[config.mk]
export PLATFORM = ihp-sg13g2
export DESIGN_NAME = seg7_scan_ctrl
export DESIGN_NICKNAME = d
export VERILOG_FILES = /design/src/rtl/seg7_pkg.sv /design/src/rtl/seg7_slot_timer.sv /design/src/rtl/seg7_scan_ctrl.sv
export SDC_FILE = /design/constraint.sdc
export NUM_CORES = 1
export LEC_CHECK = 0
export ABC_AREA = 1
export BUFFER_PORTS_ARGS = -buffer_cell sg13g2_buf_2
export CAP_MARGIN = 20
export CORE_MARGIN = 20
export CORE_UTILIZATION = 50
export CTS_CLUSTER_SIZE = 6
export DETAILED_ROUTE_END_ITERATION = 10
export MAX_ROUTING_LAYER = Metal4
export PLACE_DENSITY_LB_ADDON = 0.25
export REMOVE_ABC_BUFFERS = 1
export SLEW_MARGIN = 40
export SYNTH_ARGS = -nofsm -noshare
export SYNTH_HDL_FRONTEND = slang
export SYNTH_SLANG_ARGS = --single-unit
[constraint.sdc]
create_clock -name clk_i -period 3.3 [get_ports clk_i]
set_clock_uncertainty 0.15 [all_clocks]
set_input_delay 0.165 -clock clk_i [delete_from_list [all_inputs] [get_ports clk_i]]
set_output_delay 0.165 -clock clk_i [all_outputs]
set_load 0.005 [all_outputs]
[src/rtl/seg7_pkg.sv]
// Shared types for the multiplexed 7-segment scan controller.
package seg7_pkg;

   typedef logic [3:0] bcd_t;

   typedef enum logic [1:0] {
      IDLE,
      GUARD,
      SHOW
   } scan_state_t;

   localparam bcd_t BCD_MAX = 4'd9;

endpackage

[src/rtl/seg7_slot_timer.sv]
// Per-digit slot counter: runs 0..SCAN_DIV-1 while scanning and flags the end of
// the guard interval and the end of the slot.
module seg7_slot_timer #(
   parameter int SCAN_DIV     = 50000,
   parameter int GUARD_CYCLES = 500
) (
   input  logic clk_i,
   input  logic rst_n_i,
   input  logic en_i,
   input  logic run_i,
   output logic guard_end_o,
   output logic slot_end_o
);

   localparam int CNT_W = (SCAN_DIV > 1) ? $clog2(SCAN_DIV) : 1;
   localparam logic [CNT_W-1:0] SLOT_LAST  = CNT_W'(SCAN_DIV - 1);
   localparam logic [CNT_W-1:0] GUARD_LAST = CNT_W'(GUARD_CYCLES - 1);

   logic [CNT_W-1:0] cnt_q, cnt_d;

   assign slot_end_o  = (cnt_q == SLOT_LAST);
   assign guard_end_o = (GUARD_CYCLES > 0) && (cnt_q == GUARD_LAST);

   always_comb begin
      cnt_d = cnt_q;
      if (!(en_i && run_i)) begin
         cnt_d = '0;
      end else if (slot_end_o) begin
         cnt_d = '0;
      end else begin
         cnt_d = cnt_q + 1'b1;
      end
   end

   always_ff @(posedge clk_i or negedge rst_n_i) begin
      if (!rst_n_i) begin
         cnt_q <= '0;
      end else begin
         cnt_q <= cnt_d;
      end
   end

endmodule

[src/rtl/seg7_scan_ctrl.sv]
// Scans packed BCD digits onto one shared decoder with guard gaps, leading-zero
// blanking and frame-synchronous value updates.
//   state | meaning
//   IDLE  | display dark, waiting for en
//   GUARD | start of a slot, all digits off (anti-ghosting)
//   SHOW  | digit idx enabled, its code on bcd_out
module seg7_scan_ctrl
   import seg7_pkg::*;
#(
   parameter int NUM_DIGITS   = 4,
   parameter int SCAN_DIV     = 50000,
   parameter int GUARD_CYCLES = 500
) (
   input  logic                    clk_i,
   input  logic                    rst_n_i,
   input  logic                    en_i,
   input  logic                    lz_en_i,
   input  logic                    load_i,
   input  logic [4*NUM_DIGITS-1:0] digits_in_i,
   output logic                    load_ack_o,
   output logic [3:0]              bcd_out_o,
   output logic                    blank_out_o,
   output logic [NUM_DIGITS-1:0]   dig_sel_o,
   output logic                    frame_done_o,
   output logic                    bcd_err_o
);

   localparam int IDX_W = (NUM_DIGITS > 1) ? $clog2(NUM_DIGITS) : 1;
   localparam logic [IDX_W-1:0] IDX_LAST = IDX_W'(NUM_DIGITS - 1);
   localparam int DW = 4 * NUM_DIGITS;

   if (NUM_DIGITS < 1) begin : g_bad_digits
      $error("NUM_DIGITS must be at least 1");
   end
   if (GUARD_CYCLES < 0) begin : g_bad_guard
      $error("GUARD_CYCLES must be non-negative");
   end
   if (SCAN_DIV <= GUARD_CYCLES) begin : g_bad_div
      $error("SCAN_DIV must exceed GUARD_CYCLES");
   end

   scan_state_t      state_q, state_d;
   logic [IDX_W-1:0] idx_q, idx_d;
   logic [DW-1:0]    active_q, active_d;
   logic [DW-1:0]    shadow_q, shadow_d;
   logic             pending_q, pending_d;
   logic             ack_q, ack_d;
   logic             frame_done_q;
   logic             lz_q;
   logic             boundary;
   logic             apply;
   logic             guard_end, slot_end;

   seg7_slot_timer #(
      .SCAN_DIV     (SCAN_DIV),
      .GUARD_CYCLES (GUARD_CYCLES)
   ) u_slot_timer (
      .clk_i       (clk_i),
      .rst_n_i     (rst_n_i),
      .en_i        (en_i),
      .run_i       (state_q != IDLE),
      .guard_end_o (guard_end),
      .slot_end_o  (slot_end)
   );

   always_comb begin
      state_d  = state_q;
      idx_d    = idx_q;
      boundary = 1'b0;
      case (state_q)
         IDLE: begin
            if (en_i) begin
               state_d = (GUARD_CYCLES > 0) ? GUARD : SHOW;
               idx_d   = '0;
            end
         end
         GUARD: begin
            if (guard_end) state_d = SHOW;
         end
         SHOW: begin
            if (slot_end) begin
               state_d = (GUARD_CYCLES > 0) ? GUARD : SHOW;
               if (idx_q == IDX_LAST) begin
                  idx_d    = '0;
                  boundary = 1'b1;
               end else begin
                  idx_d = idx_q + 1'b1;
               end
            end
         end
         default: state_d = IDLE;
      endcase
      if (!en_i) begin
         state_d  = IDLE;
         idx_d    = '0;
         boundary = 1'b0;
      end
   end

   // A load coinciding with the apply point wins over the older shadow copy.
   always_comb begin
      shadow_d  = shadow_q;
      pending_d = pending_q;
      active_d  = active_q;
      ack_d     = 1'b0;
      apply     = (boundary && (pending_q || load_i)) || ((state_q == IDLE) && pending_q);
      if (load_i) begin
         shadow_d  = digits_in_i;
         pending_d = 1'b1;
      end
      if (apply) begin
         active_d  = load_i ? digits_in_i : shadow_q;
         pending_d = 1'b0;
         ack_d     = 1'b1;
      end
   end

   always_ff @(posedge clk_i or negedge rst_n_i) begin
      if (!rst_n_i) begin
         state_q      <= IDLE;
         idx_q        <= '0;
         active_q     <= '0;
         shadow_q     <= '0;
         pending_q    <= 1'b0;
         ack_q        <= 1'b0;
         frame_done_q <= 1'b0;
         lz_q         <= 1'b0;
      end else begin
         state_q      <= state_d;
         idx_q        <= idx_d;
         active_q     <= active_d;
         shadow_q     <= shadow_d;
         pending_q    <= pending_d;
         ack_q        <= ack_d;
         frame_done_q <= boundary;
         lz_q         <= lz_en_i;
      end
   end

   bcd_t act_dig [NUM_DIGITS];
   bcd_t cur_dig;
   logic upper_zero;
   logic any_err;

   always_comb begin
      upper_zero = 1'b1;
      any_err    = 1'b0;
      for (int i = 0; i < NUM_DIGITS; i++) begin
         act_dig[i] = active_q[4*i +: 4];
         if (act_dig[i] > BCD_MAX) any_err = 1'b1;
         if ((i >= int'(idx_q)) && (act_dig[i] != 4'd0)) upper_zero = 1'b0;
      end
      cur_dig = act_dig[idx_q];
   end

   always_comb begin
      dig_sel_o   = '0;
      bcd_out_o   = 4'd0;
      blank_out_o = 1'b1;
      if (state_q == SHOW) begin
         dig_sel_o[idx_q] = 1'b1;
         bcd_out_o        = cur_dig;
         blank_out_o      = (cur_dig > BCD_MAX) || (lz_q && (idx_q != '0) && upper_zero);
      end
   end

   assign load_ack_o   = ack_q;
   assign frame_done_o = frame_done_q;
   assign bcd_err_o    = any_err;

endmodule

==> impl_metrics.csv, run 1 <==
group,metric,value,unit
sta,worst_pin_slew,0.2335,ns
setup_path,rr_startpoint,"u_slot_timer.cnt_q[0]",
placement,hpwlAfterDp,5963,um
clocking,clock_sinks,56,
synth,yosys_warnings,1,
finish,antenna_cells,0,
sta,tns,0,ns
clocking,ctsResizeCount,0,
clocking,cts_made_buffers,9,
floorplanning,pin_count,33,
job,maxCapViolCount,0,
synth,synth_top_area_share,0.5775,
detailed_routing,drtIter0Drc,57,
power_and_ir_drop,peakVddDrop,2.122,mV
floorplanning,fp-row-count,25,
detailed_routing,vias,2050,
floorplanning,taps,0,
sta,fin_crit,1.648,ns
sta,drv_slew,0,
synth,yosys-top-cells-area,"dfrbpq_1 (58%), nand2_1 (11%), mux2_1 (6.1%), nor2_1 (5.2%), inv_1 (3.6%)",
synth,ys_seq_area_frac,0.5775,
floorplanning,die-area,18900,um2
run_status,outcome,"finished clean",
floorplanning,die_y,137.5,um
sta,hold_viol_final,0,
global_routing,grt.total_usage,0.07877,
finish,nets,377,
clocking,cts.clk_slew.worst_paths,0.05,ns
setup_path,crit_slowest_cell,"dfrbpq_1",
finish,areaGrowthSynthToFinish,15.74,%
setup_path,cp.required,3.27,ns
setup_path,crit_chain,"nand2_2 > nor3_2 > nand3_1 > inv_1 > nand2_2 > nand2_2 > nand2_2 > inv_4 > buf_1 > buf_1 > nand2_1 > nand2_1",
global_routing,first_global_vias,2108,
setup_path,crit_path_frequent_cell,"nand2_2",
sta,rsz0062_at_grt,"no",
floorplanning,initial_core_util,0.5184,
setup_path,cp.arrival,1.62,ns
clocking,cts_root_buffer,"buf_4",
setup_path,endpoint_kind,"flop",
setup_path,r2r_end,"active_q[5]",
clocking,clk_path_buf_depth,2,
detailed_routing,drc_errors,0,
global_routing,grt_pass1_wl,12310,um
setup_path,reg2reg_slack,1.65,ns
floorplanning,dieWidth,137.5,um
finish,final_core_util,0.6000,
clocking,clock_latency,0.23,ns
min_path,worstHoldPathCells,2,
clocking,cts_setup_buffers,0,
detailed_routing,via_per_inst,5.791,
placement,dp_slack,1.660,ns
min_path,hold_end,"shadow_q[0]",
setup_path,r2r_cells,12,
sta,worst_slack,1.652,ns
synth,synth_area_per_cell,16.61,um2
min_path,min_path_type,"in -> reg",
clocking,cts_tree,"built",
detailed_routing,first_pass_iters,4,
setup_path,crit_path_start_kind,"flop",
global_routing,grt_start_max_net_pins,9,
setup_path,path_max_fanout,7,
synth,yosys.area.top_type,"dfrbpq_1",
sta,timing.final.crit_share,0.4993,
clocking,cts-htree-levels,3,
sta,slew_headroom,0.9069,
global_routing,antenna_found_initial,0,
detailed_routing,wl_per_cell,21.55,um
min_path,hp-start,"digits_in_i[0]",
synth,synth-seq-cells,56,
sta,whs,0.01807,ns
detailed_routing,antenna_left,0,
floorplanning,core-area,9163,um2
global_routing,overflow,0,
power_and_ir_drop,p_leak,253.6,nW
clocking,holdBufCountCts,12,
setup_path,slowest_delay,0.20,ns
synth,yosys.cell_types.count,25,
setup_path,crit_type,"reg -> reg",
placement,place_congestion,0.5870,
power_and_ir_drop,p_per_area,317.9,nW/um2
synth,synth_cells,286,
sta,setup_viol,0,
sta,drv_fanout,0,
finish,drive_gt1_frac,0.1412,
sta,max_freq,0.6069,GHz
detailed_routing,wirelength,7628,um
synth,syn_area,4750,um2
placement,port_buffers,32,
==> metrics by stage <==
stage	cell area [um2]	power, W	instances
global route	5498	0.001828	354
floorplan	4697	0.001384	282
global placement	5089	0.001509	328
CTS	5416	0.001751	349
finish	5498	0.001747	354
detailed placement	5089	0.001517	328
==> kinds of logic after synthesis <==
logic type,Yosys count,synth area share
muxes,16,0.06112
buffers and inverters,36,0.04889
DFF,56,0.5775
and+or+nand+nor,158,0.2701
AOI/OAI and AO/OA,20,0.04240
==> cell type report <==
cell class                      count  area, um2
Clock buffer                        9      130.6
Fill cell                         507       3665
Inverter                           32      179.6
Multi-Input combinational cell    194       1774
Sequential cell                    56       2743
Timing Repair Buffer               63      669.5
==> placed cells by master, fill, tap and decap left out, drive strengths merged <==
cell	Yosys	routed
buf	4	55
nor4	1	1
inv	32	32
nor3	19	19
o21ai	11	11
a21oi	5	5
mux2	16	16
a221oi	3	3
a21o	1	1
or2	1	1
nand3b	1	1
nand2b	1	1
nand4	6	6
dfrbpq	56	56
nor2	36	36
nand3	7	7
nor2b	7	7
nand2	76	76
and2	3	3
dlygate4sd3	0	17
==> power by group <==
| part | switching, W | total [W] | internal [W] |
|---|---|---|---|
| Sequential | 0.0000634 | 0.00117 | 0.00111 |
| Combinational | 0.000201 | 0.000347 | 0.000146 |
| Clock | 0.000131 | 0.000232 | 0.000101 |
==> per-layer routing <==
| metal | vias up | global-route usage | wire length, um |
|---|---|---|---|
| Metal4 | 0 | 0 | 178 |
| Metal5 | - | - | 0 |
| Metal3 | 33 | 0.09224 | 3537 |
| Metal1 | 1105 | - | - |
| Metal2 | 912 | 0.1395 | 3912 |
==> critical path, delay by kind of cell, from the launching register on <==
kind                   cells  cell delay [ns]
and+or+nand+nor            8             0.74
buffers and inverters      4             0.44
DFF                        1             0.20
==> sequential cells by signal, indices dropped and copies added, names as in the netlist <==
register,cells
active_q,16
shadow_q,16
u_slot_timer.cnt_q,16
idx_q,2
state_q,2
frame_done_o,1
load_ack_o,1
lz_q,1
pending_q,1
==> worst max-delay path by stage <==
stage	startpoint	endpoint	cells past startpoint
floorplan	u_slot_timer.cnt_q[0]	active_q[0]	10
global placement	u_slot_timer.cnt_q[0]	active_q[5]	12
detailed placement	u_slot_timer.cnt_q[0]	active_q[5]	12
CTS	u_slot_timer.cnt_q[0]	active_q[5]	12
global route	u_slot_timer.cnt_q[1]	active_q[1]	12
finish	u_slot_timer.cnt_q[0]	active_q[5]	12
==> cells in the mapped netlist <==
cell type	instances
nor2b_1	7
mux2_1	16
a221oi_1	3
inv_1	31
nand3b_1	1
nand2b_1	1
buf_1	2
a21oi_1	5
a21o_1	1
and2_1	3
o21ai_1	11
nor2_1	34
inv_4	1
nor3_2	2
nor4_1	1
or2_1	1
dfrbpq_1	56
nor2_2	2
nand3_1	7
buf_8	1
nand4_1	6
nand2_1	72
nand2_2	4
buf_4	1
nor3_1	17
(Power assumes the default switching activity.)
==> run 2: changes to the inputs <==
--- a/config.mk
+++ b/config.mk
@@ -5,7 +5,7 @@
 export SDC_FILE = /design/constraint.sdc
 export NUM_CORES = 1
 export LEC_CHECK = 0
-export ABC_AREA = 1
+export ABC_AREA = 0
 export BUFFER_PORTS_ARGS = -buffer_cell sg13g2_buf_2
 export CAP_MARGIN = 20
 export CORE_MARGIN = 20
==> constraint.sdc (replaced) <==
create_clock -name clk_i -period 1.7 [get_ports clk_i]
set_clock_uncertainty 0.15 [all_clocks]
set_input_delay 0.085 -clock clk_i [delete_from_list [all_inputs] [get_ports clk_i]]
set_output_delay 0.085 -clock clk_i [all_outputs]
set_load 0.005 [all_outputs]
==> run 2 against run 1 <==
Effect of this change: critical endpoint is now active_q[9]; via count fell by 14%; core utilization rose by 3.0 points; synthesized cell count fell by 26%; routed wire length fell by 4.5%; clock power rose by 98%; clock-buffer cell count did not move; critical path type unchanged; fmax rose by 3.4%; global-route usage barely moved.
==> impl_metrics.csv, run 2 <==
group,metric,value,unit
run_status,outcome,"finished clean",
global_routing,grt_start_max_net_pins,9,
sta,rsz0062_at_grt,"no",
synth,synthSimpleGateAreaFrac,0.1456,
global_routing,antenna_found_initial,0,
synth,yosys.cell_types.count,29,
synth,synth_ff_type,"dfrbpq_1",
setup_path,crit_start,"u_slot_timer.cnt_q[11]",
sta,fin_crit,1.594,ns
finish,n_fill_cell,419,
clocking,clock_latency,0.24,ns
synth,ys_seq_area_frac,0.5840,
setup_path,crit_slowest_cell,"o21ai_1",
setup_path,r2r_cells,6,
finish,seq_area,2743,um2
floorplanning,fp-row-count,24,
detailed_routing,vias,1763,
placement,place_congestion,0.6181,
floorplanning,die-area,18750,um2
detailed_routing,antenna_left,0,
detailed_routing,first_pass_iters,3,
setup_path,endpoint_kind,"flop",
sta,drv_slew,0,
synth,yosys-top-cells-count,"dfrbpq_1 (56), mux2_1 (34), nor2_1 (24)",
clocking,cts_root_buffer,"buf_4",
clocking,clk_path_buf_depth,2,
clocking,cts_setup_buffers,0,
floorplanning,taps,0,
detailed_routing,drc_errors,0,
synth,synth_area_per_cell,22.16,um2
synth,synth_mux_area_frac,0.1638,
finish,multi_input_area,1807,um2
detailed_routing,wirelength,7288,um
placement,place_inst,257,
sta,timing.final.crit_share,0.9375,
setup_path,cp.required,1.67,ns
detailed_routing,drtIter0Drc,39,
power_and_ir_drop,p_per_area,496.0,nW/um2
floorplanning,pin_count,33,
sta,slew_headroom,0.8823,
sta,hold_viol_final,0,
min_path,min_path_type,"in -> reg",
floorplanning,core-area,8753,um2
clocking,cts_tree,"built",
setup_path,path_max_fanout,8,
finish,layoutNonFillerInstCount,286,
setup_path,crit_path_start_kind,"flop",
placement,port_buffers,32,
synth,synth_xor_area_frac,0.04635,
sta,max_freq,0.6275,GHz
power_and_ir_drop,p_leak,238.5,nW
floorplanning,initial_core_util,0.5367,
synth,synth_comb_area_leader,"multiplexers",
global_routing,grt.total_usage,0.07850,
power_and_ir_drop,finalPower,0.002734,W
setup_path,crit_end,"active_q[9]",
global_routing,first_global_vias,1976,
global_routing,overflow,0,
setup_path,crit_type,"reg -> reg",
clocking,cts_made_buffers,9,
synth,synth_cells,212,
setup_path,rr_startpoint,"u_slot_timer.cnt_q[11]",
finish,final_cell_mix,"dfrbpq_1 (56), mux2_1 (34), buf_2 (33), nor2_1 (24), dlygate4sd3_1 (20)",
synth,synth_compound_area_frac,0.02896,
synth,syn_area,4697,um2
synth,yosys_warnings,1,
sta,whs,0.01474,ns
synth,synth-seq-cells,56,
finish,antenna_cells,0,
floorplanning,die_y,136.9,um
finish,final_common_cell,"dfrbpq_1",
clocking,cts.clk_slew.worst_paths,0.05,ns
sta,setup_viol,0,
setup_path,cp.arrival,1.56,ns
global_routing,grt_pass1_wl,12070,um
placement,hpwlAfterDp,5529,um
detailed_routing,via_per_inst,6.164,
finish,drive_gt1_frac,0.1643,
sta,worst_pin_slew,0.2952,ns
finish,top_regs,"active_q (16), shadow_q (16), u_slot_timer.cnt_q (16)",
power_and_ir_drop,peakVddDrop,3.115,mV
setup_path,r2r_end,"active_q[9]",
synth,synth.most_common_cell,"dfrbpq_1",
synth,yosys-top-cells-area,"dfrbpq_1 (58%), mux2_1 (13%), nor2_1 (3.7%), mux4_1 (3.2%), xor2_1 (2.8%)",
setup_path,slowest_delay,0.29,ns
setup_path,crit_chain,"or4_1 > nor3_2 > nand4_1 > o21ai_1 > buf_8 > mux2_1",
setup_path,reg2reg_slack,0.11,ns
sta,drv_fanout,0,
synth,yosys.area.top_type,"dfrbpq_1",
floorplanning,dieWidth,136.9,um
detailed_routing,wl_per_cell,25.48,um
finish,areaGrowthSynthToFinish,17.34,%
finish,nets,309,
job,maxCapViolCount,0,
clocking,clock_sinks,56,
synth,synth_top_area_share,0.5840,
clocking,cts-htree-levels,3,
[run 2: cells by family after synthesis]
kind of cell           count (synthesis)
buffers and inverters                 13
AO/OA/AOI/OAI                         14
multiplexers                          38
AND/OR/NAND/NOR                       76
XOR/XNOR                              15
flip-flops                            56
[run 2: per-stage QoR]
stage | utilization | setup TNS [ns] | setup slack, ns | instance area (um2)
2_1_floorplan | - | -6.641 | -0.3957 | 4578
3_3_place_gp | 0.5775 | 0 | 0.1489 | 5055
3_5_place_dp | 0.5775 | 0 | 0.09057 | 5055
4_1_cts | 0.6298 | 0 | 0.07409 | 5512
5_1_grt | 0.6298 | 0 | 0.008031 | 5512
6_report | 0.6298 | 0 | 0.1063 | 5512
[run 2: repair_timing]
| action | 4_1_cts | 5_1_grt |
|---|---|---|
| endpoints found under the hold margin | 40 | 0 |
| endpoints found under the setup margin | 0 | 0 |
| resized for setup | 0 | 0 |
| hold buffers | 20 | 0 |
[run 2: where the power goes]
part	total (W)	internal [W]	switching, W
clock	0.000459	0.000195	0.000263
sequential	0.00202	0.00194	0.0000723
combinational	0.000259	0.000169	0.0000900
total	0.00273	0.00231	0.000426
[run 2: critical path, delay by kind of cell, from the launching register on]
| family | cells | cell delay (ns) |
|---|---|---|
| simple gates | 3 | 0.49 |
| compound gates | 1 | 0.29 |
| flops | 1 | 0.22 |
| buf+inv | 1 | 0.17 |
| mux | 1 | 0.16 |
[run 2: metal layers]
metal | share of wire | up-vias | global-route usage | routed length (um)
Metal2 | 0.49 | 806 | 0.1300 | 3576
Metal3 | 0.50 | 10 | 0.09889 | 3664
Metal1 | - | 947 | - | -
Metal4 | 0.0066 | 0 | 0 | 48
Metal5 | 0 | - | - | 0
[run 2: worst min-delay path by stage]
stage | startpoint | endpoint | slack [ns] | cells past startpoint
finish | load_i | pending_q | 0.01 | 4
global route | load_i | pending_q | 0.01 | 4
CTS | load_i | pending_q | 0.005 | 4
detailed placement | lz_en_i | lz_q | 0.03 | 1
global placement | lz_en_i | lz_q | 0.03 | 1
floorplan | lz_en_i | lz_q | -0.03 | 0
[run 2: layout make-up]
class,instances,area share
timing repair buffer,73,0.1458
multi-input combinational,143,0.3278
inverter,5,0.004937
clock buffer,9,0.02370
sequential,56,0.4977
==> run 3: changes to the inputs <==
--- a/config.mk
+++ b/config.mk
@@ -8,11 +8,9 @@
 export ABC_AREA = 0
 export BUFFER_PORTS_ARGS = -buffer_cell sg13g2_buf_2
 export CAP_MARGIN = 20
-export CORE_MARGIN = 20
 export CORE_UTILIZATION = 50
 export CTS_CLUSTER_SIZE = 6
 export DETAILED_ROUTE_END_ITERATION = 10
-export MAX_ROUTING_LAYER = Metal4
 export PLACE_DENSITY_LB_ADDON = 0.25
 export REMOVE_ABC_BUFFERS = 1
 export SLEW_MARGIN = 40
==> run 3 against run 2 <==
Effect of this change: worst setup slack better by 0.0051 ns; first-iteration DRC count up 79%; sequential share of layout area about the same; routed wire length up 1.2%; fmax up 0.32%; critical path depth unchanged; clock power about the same; clock-buffer cell count unchanged; cell count up 0.70%; non-clock buffer count up 2; sequential power about the same.
==> impl_metrics.csv, run 3 (synthesis gave the netlist of run 2 again) <==
group,metric,value,unit
sta,timing.final.crit_share,0.9345,
setup_path,rr_startpoint,"u_slot_timer.cnt_q[12]",
placement,place_congestion,0.4800,
floorplanning,taps,0,
global_routing,overflow,0,
sta,max_freq,0.6295,GHz
global_routing,grt_start_max_net_pins,9,
min_path,hold_end,"pending_q",
finish,final_common_cell,"dfrbpq_1",
placement,dp_slack,0.1167,ns
setup_path,r2r_end,"active_q[5]",
global_routing,antenna_found_initial,0,
finish,areaGrowthSynthToFinish,17.23,%
sta,drv_slew,0,
min_path,worstHoldPathCells,4,
clocking,clock_sinks,56,
setup_path,reg2reg_slack,0.11,ns
sta,fin_crit,1.589,ns
detailed_routing,wirelength,7379,um
finish,top_regs,"active_q (16), shadow_q (16), u_slot_timer.cnt_q (16)",
global_routing,grt_pass1_wl,12050,um
detailed_routing,antenna_left,0,
setup_path,r2r_cells,6,
detailed_routing,drtIter0Drc,70,
min_path,hp-start,"load_i",
job,maxCapViolCount,0,
placement,hpwlAfterDp,5465,um
finish,nets,311,
clocking,clk_path_buf_depth,2,
setup_path,crit_chain,"or4_1 > nor3_2 > nand4_1 > o21ai_1 > buf_8 > mux2_1",
finish,antenna_cells,0,
detailed_routing,vias,1754,
sta,setup_viol,0,
finish,layoutNonFillerInstCount,288,
power_and_ir_drop,p_leak,261.4,nW
run_status,outcome,"finished clean",
sta,hold_viol_final,0,
setup_path,slowest_delay,0.30,ns
setup_path,crit_slowest_cell,"o21ai_1",
clocking,cts_tree,"built",
sta,tns,0,ns
sta,rsz0062_at_grt,"no",
sta,drv_fanout,0,
clocking,clock_latency,0.23,ns
detailed_routing,first_pass_iters,4,
clocking,cts.clk_slew.worst_paths,0.05,ns
sta,worst_pin_slew,0.3121,ns
floorplanning,fp-row-count,25,
floorplanning,die_y,131.9,um
floorplanning,die-area,17400,um2
finish,drive_gt1_frac,0.1597,
clocking,ctsResizeCount,0,
power_and_ir_drop,p_per_area,496.7,nW/um2
floorplanning,initial_core_util,0.5152,
detailed_routing,wl_per_cell,25.62,um
placement,place_inst,261,
setup_path,crit_type,"reg -> reg",
power_and_ir_drop,peakVddDrop,4.539,mV
placement,port_buffers,32,
setup_path,cp_top_family,"simple AND/OR/NAND/NOR gates",
sta,slew_headroom,0.8755,
setup_path,path_max_fanout,8,
clocking,cts_setup_buffers,0,
setup_path,cp.arrival,1.56,ns
min_path,min_path_type,"in -> reg",
setup_path,endpoint_kind,"flop",
floorplanning,core-area,9117,um2
detailed_routing,drc_errors,0,
clocking,cts_root_buffer,"buf_4",
setup_path,crit_path_start_kind,"flop",
setup_path,cp.required,1.67,ns
floorplanning,pin_count,33,
finish,final_core_util,0.6040,
power_and_ir_drop,finalPower,0.002735,W
setup_path,worst-path-buf-inv,1,
global_routing,grt.total_usage,0.06151,
detailed_routing,via_per_inst,6.090,
finish,final_cell_mix,"dfrbpq_1 (56), mux2_1 (34), buf_2 (32), nor2_1 (24), buf_1 (23)",
clocking,cts-htree-levels,3,
global_routing,first_global_vias,1968,
floorplanning,dieWidth,131.9,um
sta,worst_slack,0.1114,ns
clocking,cts_made_buffers,9,
==> run 3: metal layers <==
metal	up-vias	global-route usage	wire, um
Metal5	-	0	0
Metal4	0	0	63
Metal3	18	0.1049	3568
Metal2	787	0.1458	3748
Metal1	949	-	-
==> run 3: what timing repair did <==
item | CTS | global route
setup endpoints to repair | 0 | 0
hold endpoints to repair | 36 | 0
hold buffers | 18 | 0
==> run 3: worst max-delay path by stage <==
stage / from / to / slack [ns] / cells after the start
floorplan: u_slot_timer.cnt_q[11] / active_q[0] / -0.40 / 5
global placement: u_slot_timer.cnt_q[12] / active_q[6] / 0.12 / 6
detailed placement: u_slot_timer.cnt_q[10] / active_q[15] / 0.12 / 6
CTS: u_slot_timer.cnt_q[10] / active_q[10] / 0.1 / 6
global route: u_slot_timer.cnt_q[10] / active_q[2] / 0.002 / 6
finish: u_slot_timer.cnt_q[12] / active_q[5] / 0.11 / 6
==> run 3: stage by stage <==
stage	hold WS [ns]	instance area, um2
after global placement	0.02783	5082
final	0.009093	5507
after CTS	0.006331	5507
after detailed placement	0.03338	5082
after global routing	0.01372	5507
after floorplan	-0.03277	4578
==> run 3: report_power, final <==
group / internal [W] / switching, W / total [W]
clock network: 0.000195 / 0.000265 / 0.000461
logic: 0.000166 / 0.0000925 / 0.000258
registers: 0.00194 / 0.0000720 / 0.00202
total: 0.00231 / 0.000430 / 0.00274
==> run 3: tightest hold or removal path, cell delays in order <==
cell and delay [ns]:
buf_2 0.08, or2_1 0.12, nand2_1 0.04, nor2_1 0.03
==> run 3: layout make-up <==
type | count | area, um2
Timing Repair Buffer | 75 | 798.3
Fill cell | 449 | 3611
Inverter | 5 | 27.22
Multi-Input combinational cell | 143 | 1807
Clock buffer | 9 | 130.6
Sequential cell | 56 | 2743
